$ cat src/rtl/product_bcd_conv.sv
// Converts the multiplier's 16-bit product {Aval,Bval} to sign plus five BCD digits (double dabble, one shift per clock).
// Define BCD_SIGNED_EN to treat the product as two's complement; otherwise it is unsigned and Neg stays 0.
module product_bcd_conv (
    input  logic        Clk,
    input  logic        Reset,
    input  logic        Start,
    input  logic [7:0]  Aval,
    input  logic [7:0]  Bval,
    output logic        Busy,
    output logic        Done,
    output logic        Neg,
    output logic [19:0] Bcd,
    output logic [4:0]  Blank
);

    typedef enum logic [1:0] {
        IDLE,
        CONV,
        DONE
    } state_t;

    state_t      r_state;
    state_t      w_nextState;

    logic [15:0] r_mag;
    logic [19:0] r_scr;
    logic [3:0]  r_cnt;
    logic        r_sign;

    logic        r_busy;
    logic        r_done;
    logic        r_neg;
    logic [19:0] r_bcd;
    logic [4:0]  r_blank;

    logic [15:0] w_prod;
    logic [15:0] w_mag;
    logic        w_sign;
    logic [19:0] w_scrAdj;
    logic [35:0] w_shifted;
    logic [19:0] w_newScr;
    logic [4:0]  w_blank;
    logic        w_accept;
    logic        w_last;

    assign w_prod = {Aval, Bval};

`ifdef BCD_SIGNED_EN
    // 0x8000 negates to itself, which read as unsigned is exactly 32768.
    assign w_sign = w_prod[15];
    assign w_mag  = w_sign ? (~w_prod + 16'd1) : w_prod;
`else
    assign w_sign = 1'b0;
    assign w_mag  = w_prod;
`endif

    always_comb begin
        w_scrAdj = r_scr;
        for (int i = 0; i < 5; i++) begin
            if (r_scr[4*i +: 4] >= 4'd5) begin
                w_scrAdj[4*i +: 4] = r_scr[4*i +: 4] + 4'd3;
            end
        end
    end

    assign w_shifted = {w_scrAdj, r_mag} << 1;
    assign w_newScr  = w_shifted[35:16];

    // A digit is blanked only when it and every digit above it are zero; the units digit always shows.
    always_comb begin
        w_blank    = 5'b00000;
        w_blank[4] = (w_newScr[19:16] == 4'd0);
        w_blank[3] = (w_newScr[19:12] == 8'd0);
        w_blank[2] = (w_newScr[19:8]  == 12'd0);
        w_blank[1] = (w_newScr[19:4]  == 16'd0);
    end

    always_comb begin
        w_nextState = r_state;
        w_accept    = 1'b0;
        w_last      = 1'b0;
        case (r_state)
            IDLE: begin
                if (Start) begin
                    w_accept    = 1'b1;
                    w_nextState = CONV;
                end
            end
            CONV: begin
                if (r_cnt == 4'd15) begin
                    w_last      = 1'b1;
                    w_nextState = DONE;
                end
            end
            DONE: begin
                w_nextState = IDLE;
            end
            default: begin
                w_nextState = IDLE;
            end
        endcase
    end

    always_ff @(posedge Clk or negedge Reset) begin
        if (!Reset) begin
            r_state <= IDLE;
        end else begin
            r_state <= w_nextState;
        end
    end

    always_ff @(posedge Clk or negedge Reset) begin
        if (!Reset) begin
            r_mag  <= 16'd0;
            r_scr  <= 20'd0;
            r_cnt  <= 4'd0;
            r_sign <= 1'b0;
        end else if (w_accept) begin
            r_mag  <= w_mag;
            r_sign <= w_sign;
            r_scr  <= 20'd0;
            r_cnt  <= 4'd0;
        end else if (r_state == CONV) begin
            r_scr <= w_newScr;
            r_mag <= w_shifted[15:0];
            if (!w_last) begin
                r_cnt <= r_cnt + 4'd1;
            end
        end
    end

    // Visible results load only on the final iteration, so the display never sees a partial value.
    always_ff @(posedge Clk or negedge Reset) begin
        if (!Reset) begin
            r_busy  <= 1'b0;
            r_done  <= 1'b0;
            r_neg   <= 1'b0;
            r_bcd   <= 20'h00000;
            r_blank <= 5'b11110;
        end else begin
            r_busy <= (w_nextState != IDLE);
            r_done <= w_last;
            if (w_last) begin
                r_bcd   <= w_newScr;
                r_neg   <= r_sign;
                r_blank <= w_blank;
            end
        end
    end

    assign Busy  = r_busy;
    assign Done  = r_done;
    assign Neg   = r_neg;
    assign Bcd   = r_bcd;
    assign Blank = r_blank;

endmodule

$ cat config.mk
export PLATFORM = ihp-sg13g2
export DESIGN_NAME = product_bcd_conv
export DESIGN_NICKNAME = d
export VERILOG_FILES = /design/src/rtl/product_bcd_conv.sv
export SDC_FILE = /design/constraint.sdc
export NUM_CORES = 1
export LEC_CHECK = 0
export ABC_AREA = 1
export BUFFER_PORTS_ARGS = -buffer_cell sg13g2_buf_2
export CAP_MARGIN = 10
export CORE_AREA = 18 18 144 135
export CTS_CLUSTER_DIAMETER = 200
export DETAILED_ROUTE_END_ITERATION = 10
export DIE_AREA = 0 0 162 153
export PLACE_DENSITY = 0.58
export SYNTH_ARGS = -nofsm -noshare
export SYNTH_HDL_FRONTEND = slang
export SYNTH_SLANG_ARGS = --single-unit
$ cat constraint.sdc
create_clock -name Clk -period 1.17 [get_ports Clk]
set_input_delay 0.1755 -clock Clk [delete_from_list [all_inputs] [get_ports Clk]]
set_output_delay 0.1755 -clock Clk [all_outputs]
set_load 0.02 [all_outputs]
==> summary.md, run 1 <==
| Metric | Value |
|---|---|
| Final Critical Period | 1120 ps |
| Crit-path cells | nand2_2 > inv_2 > nand2_2 > nor2_2 > nand3_1 > buf_2 > buf_1 > mux2_1 |
| Power per unit of standard cell area | 1380 mW/mm2 |
| Largest stage delay on the critical path | 190 ps |
| Total net switching power | 0.00274 W |
| # clock sinks | 67 |
| Total via count after detailed routing | 2479 |
| Largest net degree at the start of global routing | 17 |
| Seq pwr share | 0.508 |
| Core footprint | 0.0143 mm2 |
| Number of logic stages on the critical path including buffering | 8 |
| Ys Warns | 1 |
| Final worst clock skew | 2.31 ps |
| Cell-internal power | 0.00675 W |
| Weighted congestion reported at the end of routability-driven placement | 0.474 |
| Flop-to-flop setup slack | 50 ps |
| Clock Pin Slew Worst Setup and Hold Paths | 30 ps |
| Fraction of power consumed by combinational cells | 0.311 |
| End point of the critical path | Bcd[15] |
| Final layout net count | 467 |
| Post-route setup TNS | 0 ps |
| Syn Area/Cell | 16.4 um2 |
| Violation count after the first detailed-route iteration | 96 |
| Layout cell share with drive strength beyond 1 | 0.209 |
| Netlist area before placement | 0.00560 mm2 |
| Capturing element type of the critical path | flop |
| Total inserted antenna cells | 0 |
| Maximum operating frequency | 892 MHz |
| Number of violations of the max-capacitance limit | 0 |
| Share of total power consumed by net switching | 0.289 |
| Portion of the post-synthesis area used by sequential elements | 0.586 |
| Number of tap cells inserted | 0 |
| Headroom to the max-slew limit | 0.924 |
| Routed Antenna Nets | 0 |
| Critical path class | flop to flop |
| First-pass GRT wire length | 15.9 mm |
| WL/cell | 21.4 um |
| Most frequent cells in the layout | sg13g2_o21ai_1, sg13g2_dfrbpq_1, sg13g2_inv_1 |
| Netlist cell types | 22 |
| Most common library cell in the layout ignoring fill and taps | sg13g2_o21ai_1 |
| Critical Path AT | 1340 ps |
| Detailed-routing iteration count for the pre-antenna-repair pass | 4 |
| Vias in the first global route | 2707 |
| Detailed-placement wirelength estimate | 7.44 mm |
| Clock root cell | sg13g2_buf_4 |
| Maximum root-to-sink buffer count | 2 |
| Initial antenna violation count | 0 |
| Final number of setup-violating endpoints | 0 |
| Total global routing track utilization | 0.0561 |
| Fillcell total | 863 |
| Area growth, synth to finish | 22.4% |
| Total number of H-tree levels | 4 |
| Hold WS | 24.4 ps |
| Startpoint of the worst-slack reg-to-reg timing path | r_cnt[1] |
| Period Utilization, post-route | 0.958 |
| Die area | 0.0248 mm2 |
| Final count of pins violating max slew | 0 |
| Number of cells produced by synthesis | 342 |
| Leftover overflow at the end of global routing | 0 |
| I/O pin count | 47 |
| Reg-to-reg critical path endpoint | Bcd[15] |
| Width of the die | 162 um |
| P_leak | 500 nW |
| Number of buffers added by the clock tree synthesis step | 17 |
| Detailed Route WL | 9.80 mm |
| Number of flip-flops and latches in the synthesized netlist | 67 |
| Count of final hold-check violations | 0 |
| CP Max Fanout | 8 |
| WP data required | 1390 ps |
| Port bufs | 44 |
| Result of the run | finished, violations left |
| Die Span Y | 153 um |
| Clock power share | 0.181 |
| Post-DR vias/cell | 5.40 |
| Class of the tightest hold or removal check | primary input to flop |
| Clock tree from TritonCTS | done |
| Clock latency of the later-clocked register in the worst-skew pair | 330 ps |
| Launching element type of the critical path | flop |
| Worst r2r path cells | 8 |
| Pins over their fanout limit | 1 |
| Unrepaired setup endpoints after global routing | true |
| Cell family contributing the most delay on the critical path | buffers and inverters |
| FP Rows | 30 |
| Initial cell density of the core | 0.393 |
| Worst VDD drop | 20.5 mV |
| Final Core Density | 0.481 |
| Failing checks | fanout limit |
| Buffers and inverters on the worst path | 3 |
| Number of DRC violations after detailed routing | 0 |
| Startpoint of the most critical setup path | r_cnt[1] |
| Slowest CP cell | sg13g2_dfrbpq_2 |
| Worst Tran Pin Value | 191 ps |
| CP dominant cell by count | sg13g2_nand2_2 |
[flip-flops by register name, indices dropped and copies added, names as in the netlist]
register,flops
r_scr,20
Bcd,20
r_mag,16
r_state,1
Busy,1
r_cnt,4
Done,1
Blank,4
[Yosys cell counts]
library cell / instances / share of area
sg13g2_nand2_1: 51 / 0.066
sg13g2_a22oi_1: 2 / 0.0039
sg13g2_mux2_1: 11 / 0.036
sg13g2_nor3_1: 2 / 0.0032
sg13g2_inv_2: 2 / 0.0026
sg13g2_nand3_1: 4 / 0.0065
sg13g2_buf_2: 2 / 0.0032
sg13g2_nor2b_1: 5 / 0.0081
sg13g2_nand2_2: 3 / 0.0058
sg13g2_inv_1: 51 / 0.050
sg13g2_buf_1: 12 / 0.016
sg13g2_a21oi_2: 1 / 0.0026
sg13g2_dfrbpq_1: 67 / 0.59
sg13g2_tielo: 1 / 0.0013
sg13g2_and2_1: 2 / 0.0032
sg13g2_o21ai_1: 69 / 0.11
sg13g2_nor2_1: 19 / 0.025
sg13g2_nor2_2: 3 / 0.0058
sg13g2_a21oi_1: 25 / 0.040
sg13g2_xnor2_1: 8 / 0.021
sg13g2_nand2b_1: 1 / 0.0016
sg13g2_nor2b_2: 1 / 0.0023
[tightest hold or removal path, stage by stage]
cell and delay, ps:
sg13g2_buf_2 60, sg13g2_nand2_1 40, sg13g2_o21ai_1 40
[layout make-up]
class / instances / area (um2) / share of cell area
Sequential cell: 67 / 3290 / 0.479
Multi-Input combinational cell: 207 / 1940 / 0.283
Timing Repair Buffer: 100 / 853 / 0.124
Clock buffer: 17 / 392 / 0.0571
Inverter: 53 / 299 / 0.0436
Clock inverter: 13 / 70.8 / 0.0103
Tie cell: 2 / 14.5 / 0.00212
[power groups by stage]
stage               clock [W]  sequential [W]  combinational [W]
floorplan                   0         0.00496            0.00173
global placement            0         0.00482            0.00284
detailed placement          0         0.00484            0.00285
CTS                   0.00175         0.00481            0.00289
global route          0.00186         0.00490            0.00335
finish                0.00172         0.00482            0.00295
[cell families after synthesis]
family | count (synthesis) | share of synthesized area
AO/OA/AOI/OAI | 97 | 0.159
AND/OR/NAND/NOR | 91 | 0.127
flip-flops | 67 | 0.586
buffers and inverters | 67 | 0.0709
multiplexers | 11 | 0.0356
XOR/XNOR | 8 | 0.0207
other | 1 | 0.00129
[per-layer routing]
metal,routed length [um],GRT usage,share of wire,up-vias
Metal5,0,0,0,-
Metal4,92,0,0.0094,0
Metal3,4460,0.0938,0.46,14
Metal2,5250,0.135,0.54,1085
Metal1,-,-,-,1380
[stage by stage]
stage / total power [W] / area (um2) / setup WS, ps / cells
6_report: 0.00949 / 6860 / 49.3 / 459
5_1_grt: 0.0101 / 6860 / -53.1 / 459
4_1_cts: 0.00945 / 6750 / 3.08 / 449
3_5_place_dp: 0.00769 / 6280 / -64.0 / 419
3_3_place_gp: 0.00767 / 6280 / -65.6 / 419
2_1_floorplan: 0.00670 / 5610 / 141 / 343
[what timing repair did]
| action | in CTS | in global routing |
|---|---|---|
| resized for setup | 3 | 16 |
| hold buffers | 0 | 0 |
| setup buffers | 0 | 10 |
| setup endpoints to repair | 5 | 35 |
| pin swaps | 0 | 10 |
[worst min-delay path by stage]
stage,start,to,slack [ps],cells after the start
floorplan,Reset,Bcd[0],270,0
global placement,Bcd[13],Bcd[13],280,2
detailed placement,r_scr[2],r_scr[2],280,2
CTS,Bval[0],r_mag[0],20,3
global route,Bval[6],r_mag[6],30,3
finish,Bval[0],r_mag[0],20,3
(Power assumes the default switching activity.)
==> run 2, diff against run 1 <==
ABC_AREA = default   (was 1)
BUFFER_PORTS_ARGS = -buffer_cell sg13g2_buf_1   (was -buffer_cell sg13g2_buf_2)
CORE_AREA = 18 18 147 137   (was 18 18 144 135)
DIE_AREA = 0 0 165 155   (was 0 0 162 153)
PLACE_DENSITY = 0.59   (was 0.58)
clock period = 1 ns   (was 1.17 ns; I/O delays follow)
==> summary.md, run 2 <==
| Metric | Value |
|---|---|
| Result of the run | finished, violations left |
| Failing checks | fanout limit, setup timing |
| Most frequent cells in the layout | sg13g2_buf_1, sg13g2_dfrbpq_1, sg13g2_o21ai_1 |
| Synthesized-area fraction occupied by ao, oa, aoi and oai cells | 0.188 |
| # clock sinks | 67 |
| Simple-gate area share of the yosys netlist | 0.151 |
| Cell family contributing the most delay on the critical path | simple AND/OR/NAND/NOR gates |
| Largest family of logic cells by synthesized area | compound AO/OA/AOI/OAI gates |
| Clock tree from TritonCTS | done |
| Worst VDD drop | 17.9 mV |
| Pins over their fanout limit | 1 |
| Unrepaired setup endpoints after global routing | true |
| Capturing element type of the critical path | flop |
| Dpl cells | 450 |
| Critical Path AT | 1220 ps |
| Buffers and inverters on the worst path | 2 |
| Initial antenna violation count | 0 |
| Worst Tran Pin Value | 223 ps |
| WL/cell | 22.3 um |
| Final worst clock skew | 6.48 ps |
| Number of DRC violations after detailed routing | 0 |
| Width of the die | 165 um |
| Launching element type of the critical path | flop |
| Netlist area before placement | 0.00581 mm2 |
| Layout cell share with drive strength beyond 1 | 0.130 |
| Netlist cell types | 29 |
| Clock latency of the later-clocked register in the worst-skew pair | 340 ps |
| Count of non-filler cells in the finished layout | 492 |
| Portion of the post-synthesis area used by sequential elements | 0.565 |
| Total power after layout | 0.0112 W |
| Power per unit of standard cell area | 1500 mW/mm2 |
| Largest net degree at the start of global routing | 17 |
| FP Rows | 31 |
| Number of cells produced by synthesis | 348 |
| Worst setup timing slack at the placement stage | -73.1 ps |
| Metal4 global-route usage | 0 |
| Total placed instance area | 0.00657 mm2 |
| Period Utilization, post-route | 1.01 |
| Detailed-placement wirelength estimate | 8.17 mm |
| Die area | 0.0256 mm2 |
| Final Critical Period | 1010 ps |
| Total global routing track utilization | 0.0609 |
| Share of the synthesized area in the top cell type | 0.565 |
| Ys Warns | 1 |
| Headroom to the max-slew limit | 0.911 |
| Least setup slack across all paths after layout | -14.2 ps |
| First-pass GRT wire length | 17.7 mm |
| Xor/xnor share of the synthesized area | 0.0100 |
| Most instantiated cells after synthesis | sg13g2_dfrbpq_1, sg13g2_o21ai_1, sg13g2_nand2_1, sg13g2_a22oi_1, sg13g2_a21oi_1 |
| Metal2 routing resource usage after global routing | 0.145 |
| Number of flip-flops and latches in the synthesized netlist | 67 |
| Maximum root-to-sink buffer count | 2 |
| I/O pin count | 47 |
| Multiplexer share of the synthesized area | 0.0219 |
| Area growth, synth to finish | 28.3% |
| Critical path class | flop to flop |
| Total number of H-tree levels | 4 |
| Detailed Route WL | 11.0 mm |
| Largest cells by area after synthesis | sg13g2_dfrbpq_1, sg13g2_o21ai_1, sg13g2_nand2_1, sg13g2_a22oi_1, sg13g2_a21oi_1 |
| Routed Antenna Nets | 0 |
| Final number of setup-violating endpoints | 2 |
| Die Span Y | 155 um |
| Metal3 Use GR | 0.103 |
| Total via count after detailed routing | 2842 |
| Total inserted antenna cells | 0 |
| Final count of pins violating max slew | 0 |
| Weighted congestion reported at the end of routability-driven placement | 0.494 |
| P_leak | 528 nW |
| Most common library cell in the layout ignoring fill and taps | sg13g2_buf_1 |
| Number of tap cells inserted | 0 |
| Clock Pin Slew Worst Setup and Hold Paths | 30 ps |
| Final layout net count | 500 |
| Largest stage delay on the critical path | 180 ps |
| Port bufs | 44 |
| Number of buffers added by the clock tree synthesis step | 17 |
| Final Core Density | 0.494 |
| Vias in the first global route | 2947 |
| Post-DR vias/cell | 5.78 |
| Dominant register cell in the synthesized netlist | sg13g2_dfrbpq_1 |
| Count of final hold-check violations | 0 |
| Post-route cell area | 0.00745 mm2 |
| Global routing's busiest layer | Metal2 |
| Detailed-routing iteration count for the pre-antenna-repair pass | 4 |
| CP Max Fanout | 3 |
| Maximum operating frequency | 986 MHz |
| Class of the tightest hold or removal check | primary input to flop |
| Clock root cell | sg13g2_buf_4 |
| Cell type with the largest total area after synthesis | sg13g2_dfrbpq_1 |
| WP data required | 1210 ps |
| Core footprint | 0.0151 mm2 |
| Library cell with the highest instance count after synthesis | sg13g2_dfrbpq_1 |
| Syn Area/Cell | 16.7 um2 |
| Initial cell density of the core | 0.385 |
| Slowest CP cell | sg13g2_dfrbpq_1 |
| Violation count after the first detailed-route iteration | 128 |
| Number of violations of the max-capacitance limit | 0 |
| Leftover overflow at the end of global routing | 0 |
| Crit-path cells | and3_2 > nand3_1 > buf_2 > inv_4 > nand2_2 > nor4_2 > a22oi_1 |
==> run 2: changes by cell type in the layout (fill, tap and decap cells not counted), sizes merged, moves of 5 or more <==
cell         change
dlygate4sd3      +5
nor3            +12
inv             -30
xnor2            -5
a22oi           +22
buf             +32
==> run 2: what timing repair did <==
action / in CTS / in global routing
hold buffers: 0 / 5
setup buffers: 3 / 5
endpoints found under the hold margin: 0 / 5
endpoints found under the setup margin: 33 / 49
pin swaps: 3 / 7
resized for setup: 13 / 35
==> run 2: layout make-up <==
class                           instances  area [um2]
Fill cell                             856        7620
Sequential cell                        67        3290
Multi-Input combinational cell        233        2160
Timing Repair Buffer                  137        1390
Clock buffer                           17         392
Inverter                               23         138
Clock inverter                         13        70.8
Tie cell                                2        14.5
==> run 2: cell families after synthesis <==
| kind of cell | Yosys count |
|---|---|
| compound gates | 114 |
| simple gates | 108 |
| flops | 67 |
| buf+inv | 47 |
| mux | 7 |
| xor+xnor | 4 |
| other cells | 1 |
==> run 2: worst paths after layout <==
kind / startpoint / endpoint / slack, ps / depth (start not counted)
min reg2reg: Bcd[16] / Bcd[16] / 280 / 2
min: Aval[2] / r_mag[10] / 20 / 3
max reg2reg: r_cnt[0] / Blank[1] / -10 / 7
min in group asynchronous: Reset / r_scr[10] / 80 / 1
max: r_cnt[0] / Blank[1] / -10 / 7
max in group asynchronous: Reset / r_mag[14] / 600 / 3
==> run 2: worst min-delay path: cells and delay by family <==
family	cells	cell delay, ps
buffers and inverters	1	50
AOI/OAI and AO/OA	2	110
==> run 2: metrics by stage <==
step           TNS (ps)  hold WS [ps]
5_1_grt            -438          1.31
4_1_cts           -19.2          7.10
2_1_floorplan     -10.9           247
3_5_place_dp       -737           275
3_3_place_gp       -292           272
6_report          -18.1          17.1
==> run 2: per-layer routing <==
layer | wire length, um | vias to the layer above
Metal5 | 0 | -
Metal3 | 5100 | 44
Metal4 | 161 | 0
Metal1 | - | 1527
Metal2 | 5730 | 1271
==> run 2: report_power, final <==
group,switching (W),internal [W]
registers,0.000336,0.00510
logic,0.00210,0.00164
clock network,0.000791,0.00124
total,0.00323,0.00798
==> run 3, diff against run 2 <==
MAX_ROUTING_LAYER = Metal4   (was default)
==> summary.md, run 3 (same netlist as run 2, synthesis figures left out) <==
| Metric | Value |
|---|---|
| Cell-internal power | 0.00790 W |
| WL/cell | 22.3 um |
| Unrepaired setup endpoints after global routing | true |
| HP Start | Aval[2] |
| Width of the die | 165 um |
| Total via count after detailed routing | 2818 |
| Worst r2r path cells | 7 |
| Core footprint | 0.0151 mm2 |
| Clock Pin Slew Worst Setup and Hold Paths | 30 ps |
| Vias in the first global route | 2969 |
| Endpoint of the worst hold-timing path | r_mag[10] |
| P_leak | 527 nW |
| Die area | 0.0256 mm2 |
| Initial cell density of the core | 0.385 |
| Post-route setup TNS | -16.9 ps |
| Number of stages on the worst hold path | 3 |
| First-pass GRT wire length | 17.7 mm |
| Post-DR vias/cell | 5.70 |
| Weighted congestion reported at the end of routability-driven placement | 0.611 |
| Most common library cell in the layout ignoring fill and taps | sg13g2_buf_1 |
| Clock tree from TritonCTS | done |
| Total inserted antenna cells | 0 |
| Initial antenna violation count | 0 |
| Clock root cell | sg13g2_buf_4 |
| Total net switching power | 0.00321 W |
| Share of total power consumed by net switching | 0.289 |
| Result of the run | finished, violations left |
| Hold WS | 18.1 ps |
| Number of violations of the max-capacitance limit | 0 |
| Period Utilization, post-route | 1.01 |
| CP Max Fanout | 3 |
| Metal2 wire length | 5.80 mm |
| Routed Antenna Nets | 0 |
| Final layout net count | 502 |
| I/O pin count | 47 |
| Die Span Y | 155 um |
| Area growth, synth to finish | 27.6% |
| Clock latency of the later-clocked register in the worst-skew pair | 340 ps |
| Pins over their fanout limit | 1 |
| WP data required | 1200 ps |
| Number of tap cells inserted | 0 |
| Worst VDD drop | 17.9 mV |
| Worst setup timing slack at the placement stage | -73.1 ps |
| Flop-to-flop setup slack | -8 ps |
| Detailed-placement wirelength estimate | 8.17 mm |
| Final number of setup-violating endpoints | 3 |
| Final worst clock skew | 9.00 ps |
| Total global routing track utilization | 0.0841 |
| Capturing element type of the critical path | flop |
| Footprint of the multi-input gates | 0.00216 mm2 |
| Clock power share | 0.183 |
| # clock sinks | 67 |
| Startpoint of the worst-slack reg-to-reg timing path | r_cnt[0] |
| Headroom to the max-slew limit | 0.905 |
| Total number of H-tree levels | 4 |
| Total power after layout | 0.0111 W |
| Class of the tightest hold or removal check | primary input to flop |
| Layout cell share with drive strength beyond 1 | 0.123 |
| Maximum operating frequency | 992 MHz |
| Largest net degree at the start of global routing | 17 |
| Number of DRC violations after detailed routing | 0 |
| Leftover overflow at the end of global routing | 0 |
| Final Critical Period | 1010 ps |
| Fillcell total | 863 |
| Detailed-routing iteration count for the pre-antenna-repair pass | 4 |
| Launching element type of the critical path | flop |
| Fraction of power consumed by combinational cells | 0.328 |
| Reg-to-reg critical path endpoint | Blank[1] |
| Maximum root-to-sink buffer count | 2 |
| FP Rows | 31 |
| Most frequent cells in the layout | sg13g2_buf_1, sg13g2_dfrbpq_1, sg13g2_o21ai_1 |
| Count of final hold-check violations | 0 |
| Critical Path AT | 1210 ps |
| Worst Tran Pin Value | 239 ps |
| Seq pwr share | 0.489 |
| Critical path class | flop to flop |
| Footprint of the flip-flops and latches | 0.00329 mm2 |
| Port bufs | 44 |
| Metal3 WL post-DR | 5.12 mm |
| Number of buffers added by the clock tree synthesis step | 17 |
| Failing checks | fanout limit, setup timing |
| Power per unit of standard cell area | 1500 mW/mm2 |
| Detailed Route WL | 11.0 mm |
| Violation count after the first detailed-route iteration | 192 |
| Least setup slack across all paths after layout | -8.24 ps |
| Metal4 WL | 100 um |
| Final count of pins violating max slew | 0 |
run 3: cell count changes in the layout (fill, tap and decap cells not counted):
cell,previous run,this run
sg13g2_buf_1,95,97
sg13g2_buf_2,13,17
sg13g2_buf_4,13,10
sg13g2_buf_8,26,22
sg13g2_dlygate4sd3_1,5,8
sg13g2_inv_2,1,2
sg13g2_inv_4,2,1
run 3: worst max path at each step:
stage	from	end	slack, ps
2_1_floorplan	r_scr[12]	Blank[1]	-10
6_report	r_cnt[0]	Blank[1]	-8
3_3_place_gp	Start	r_mag[9]	-30
4_1_cts	Done	Done	-20
5_1_grt	r_cnt[0]	Blank[1]	-80
3_5_place_dp	Start	r_mag[8]	-70
run 3: final cells by class:
type / instances / share of cell area
tie cells: 2 / 0.00196
repair buffers: 139 / 0.182
inverters: 23 / 0.0181
multi-input cells: 233 / 0.292
clock inverters: 13 / 0.00955
flip-flops and latches: 67 / 0.443
clock buffers: 17 / 0.0529
run 3: power by group through the flow:
stage / clock [W] / combinational, W / sequential, W
after floorplan: 0 / 0.00196 / 0.00567
after global placement: 0 / 0.00330 / 0.00546
after detailed placement: 0 / 0.00336 / 0.00547
after CTS: 0.00208 / 0.00350 / 0.00544
after global routing: 0.00221 / 0.00411 / 0.00552
final: 0.00204 / 0.00365 / 0.00543
run 3: critical path, cell delays in order (launching register included):
cell	delay, ps
sg13g2_dfrbpq_1	180
sg13g2_and3_2	140
sg13g2_nand3_1	110
sg13g2_buf_2	110
sg13g2_inv_4	30
sg13g2_nand2_2	60
sg13g2_nor4_2	170
sg13g2_a22oi_1	70
run 3: metrics by stage:
stage / instances / util / instance area (um2)
after floorplan: 349 / - / 5830
after global placement: 450 / 0.436 / 6570
after detailed placement: 450 / 0.436 / 6570
after CTS: 483 / 0.475 / 7160
after global routing: 494 / 0.492 / 7410
final: 494 / 0.492 / 7410
run 3: routing by layer:
| metal | up-vias | GRT usage | part of all wire |
|---|---|---|---|
| Metal1 | 1532 | - | - |
| Metal5 | - | - | 0 |
| Metal2 | 1257 | 0.143 | 0.53 |
| Metal3 | 29 | 0.104 | 0.46 |
| Metal4 | 0 | 0 | 0.0091 |
run 3: repair_timing:
action	in CTS	in global routing
setup endpoints to repair	33	49
endpoints found under the hold margin	0	8
gates resized for setup	13	25
setup buffers	3	4
pin swaps	3	6
hold buffers	0	8
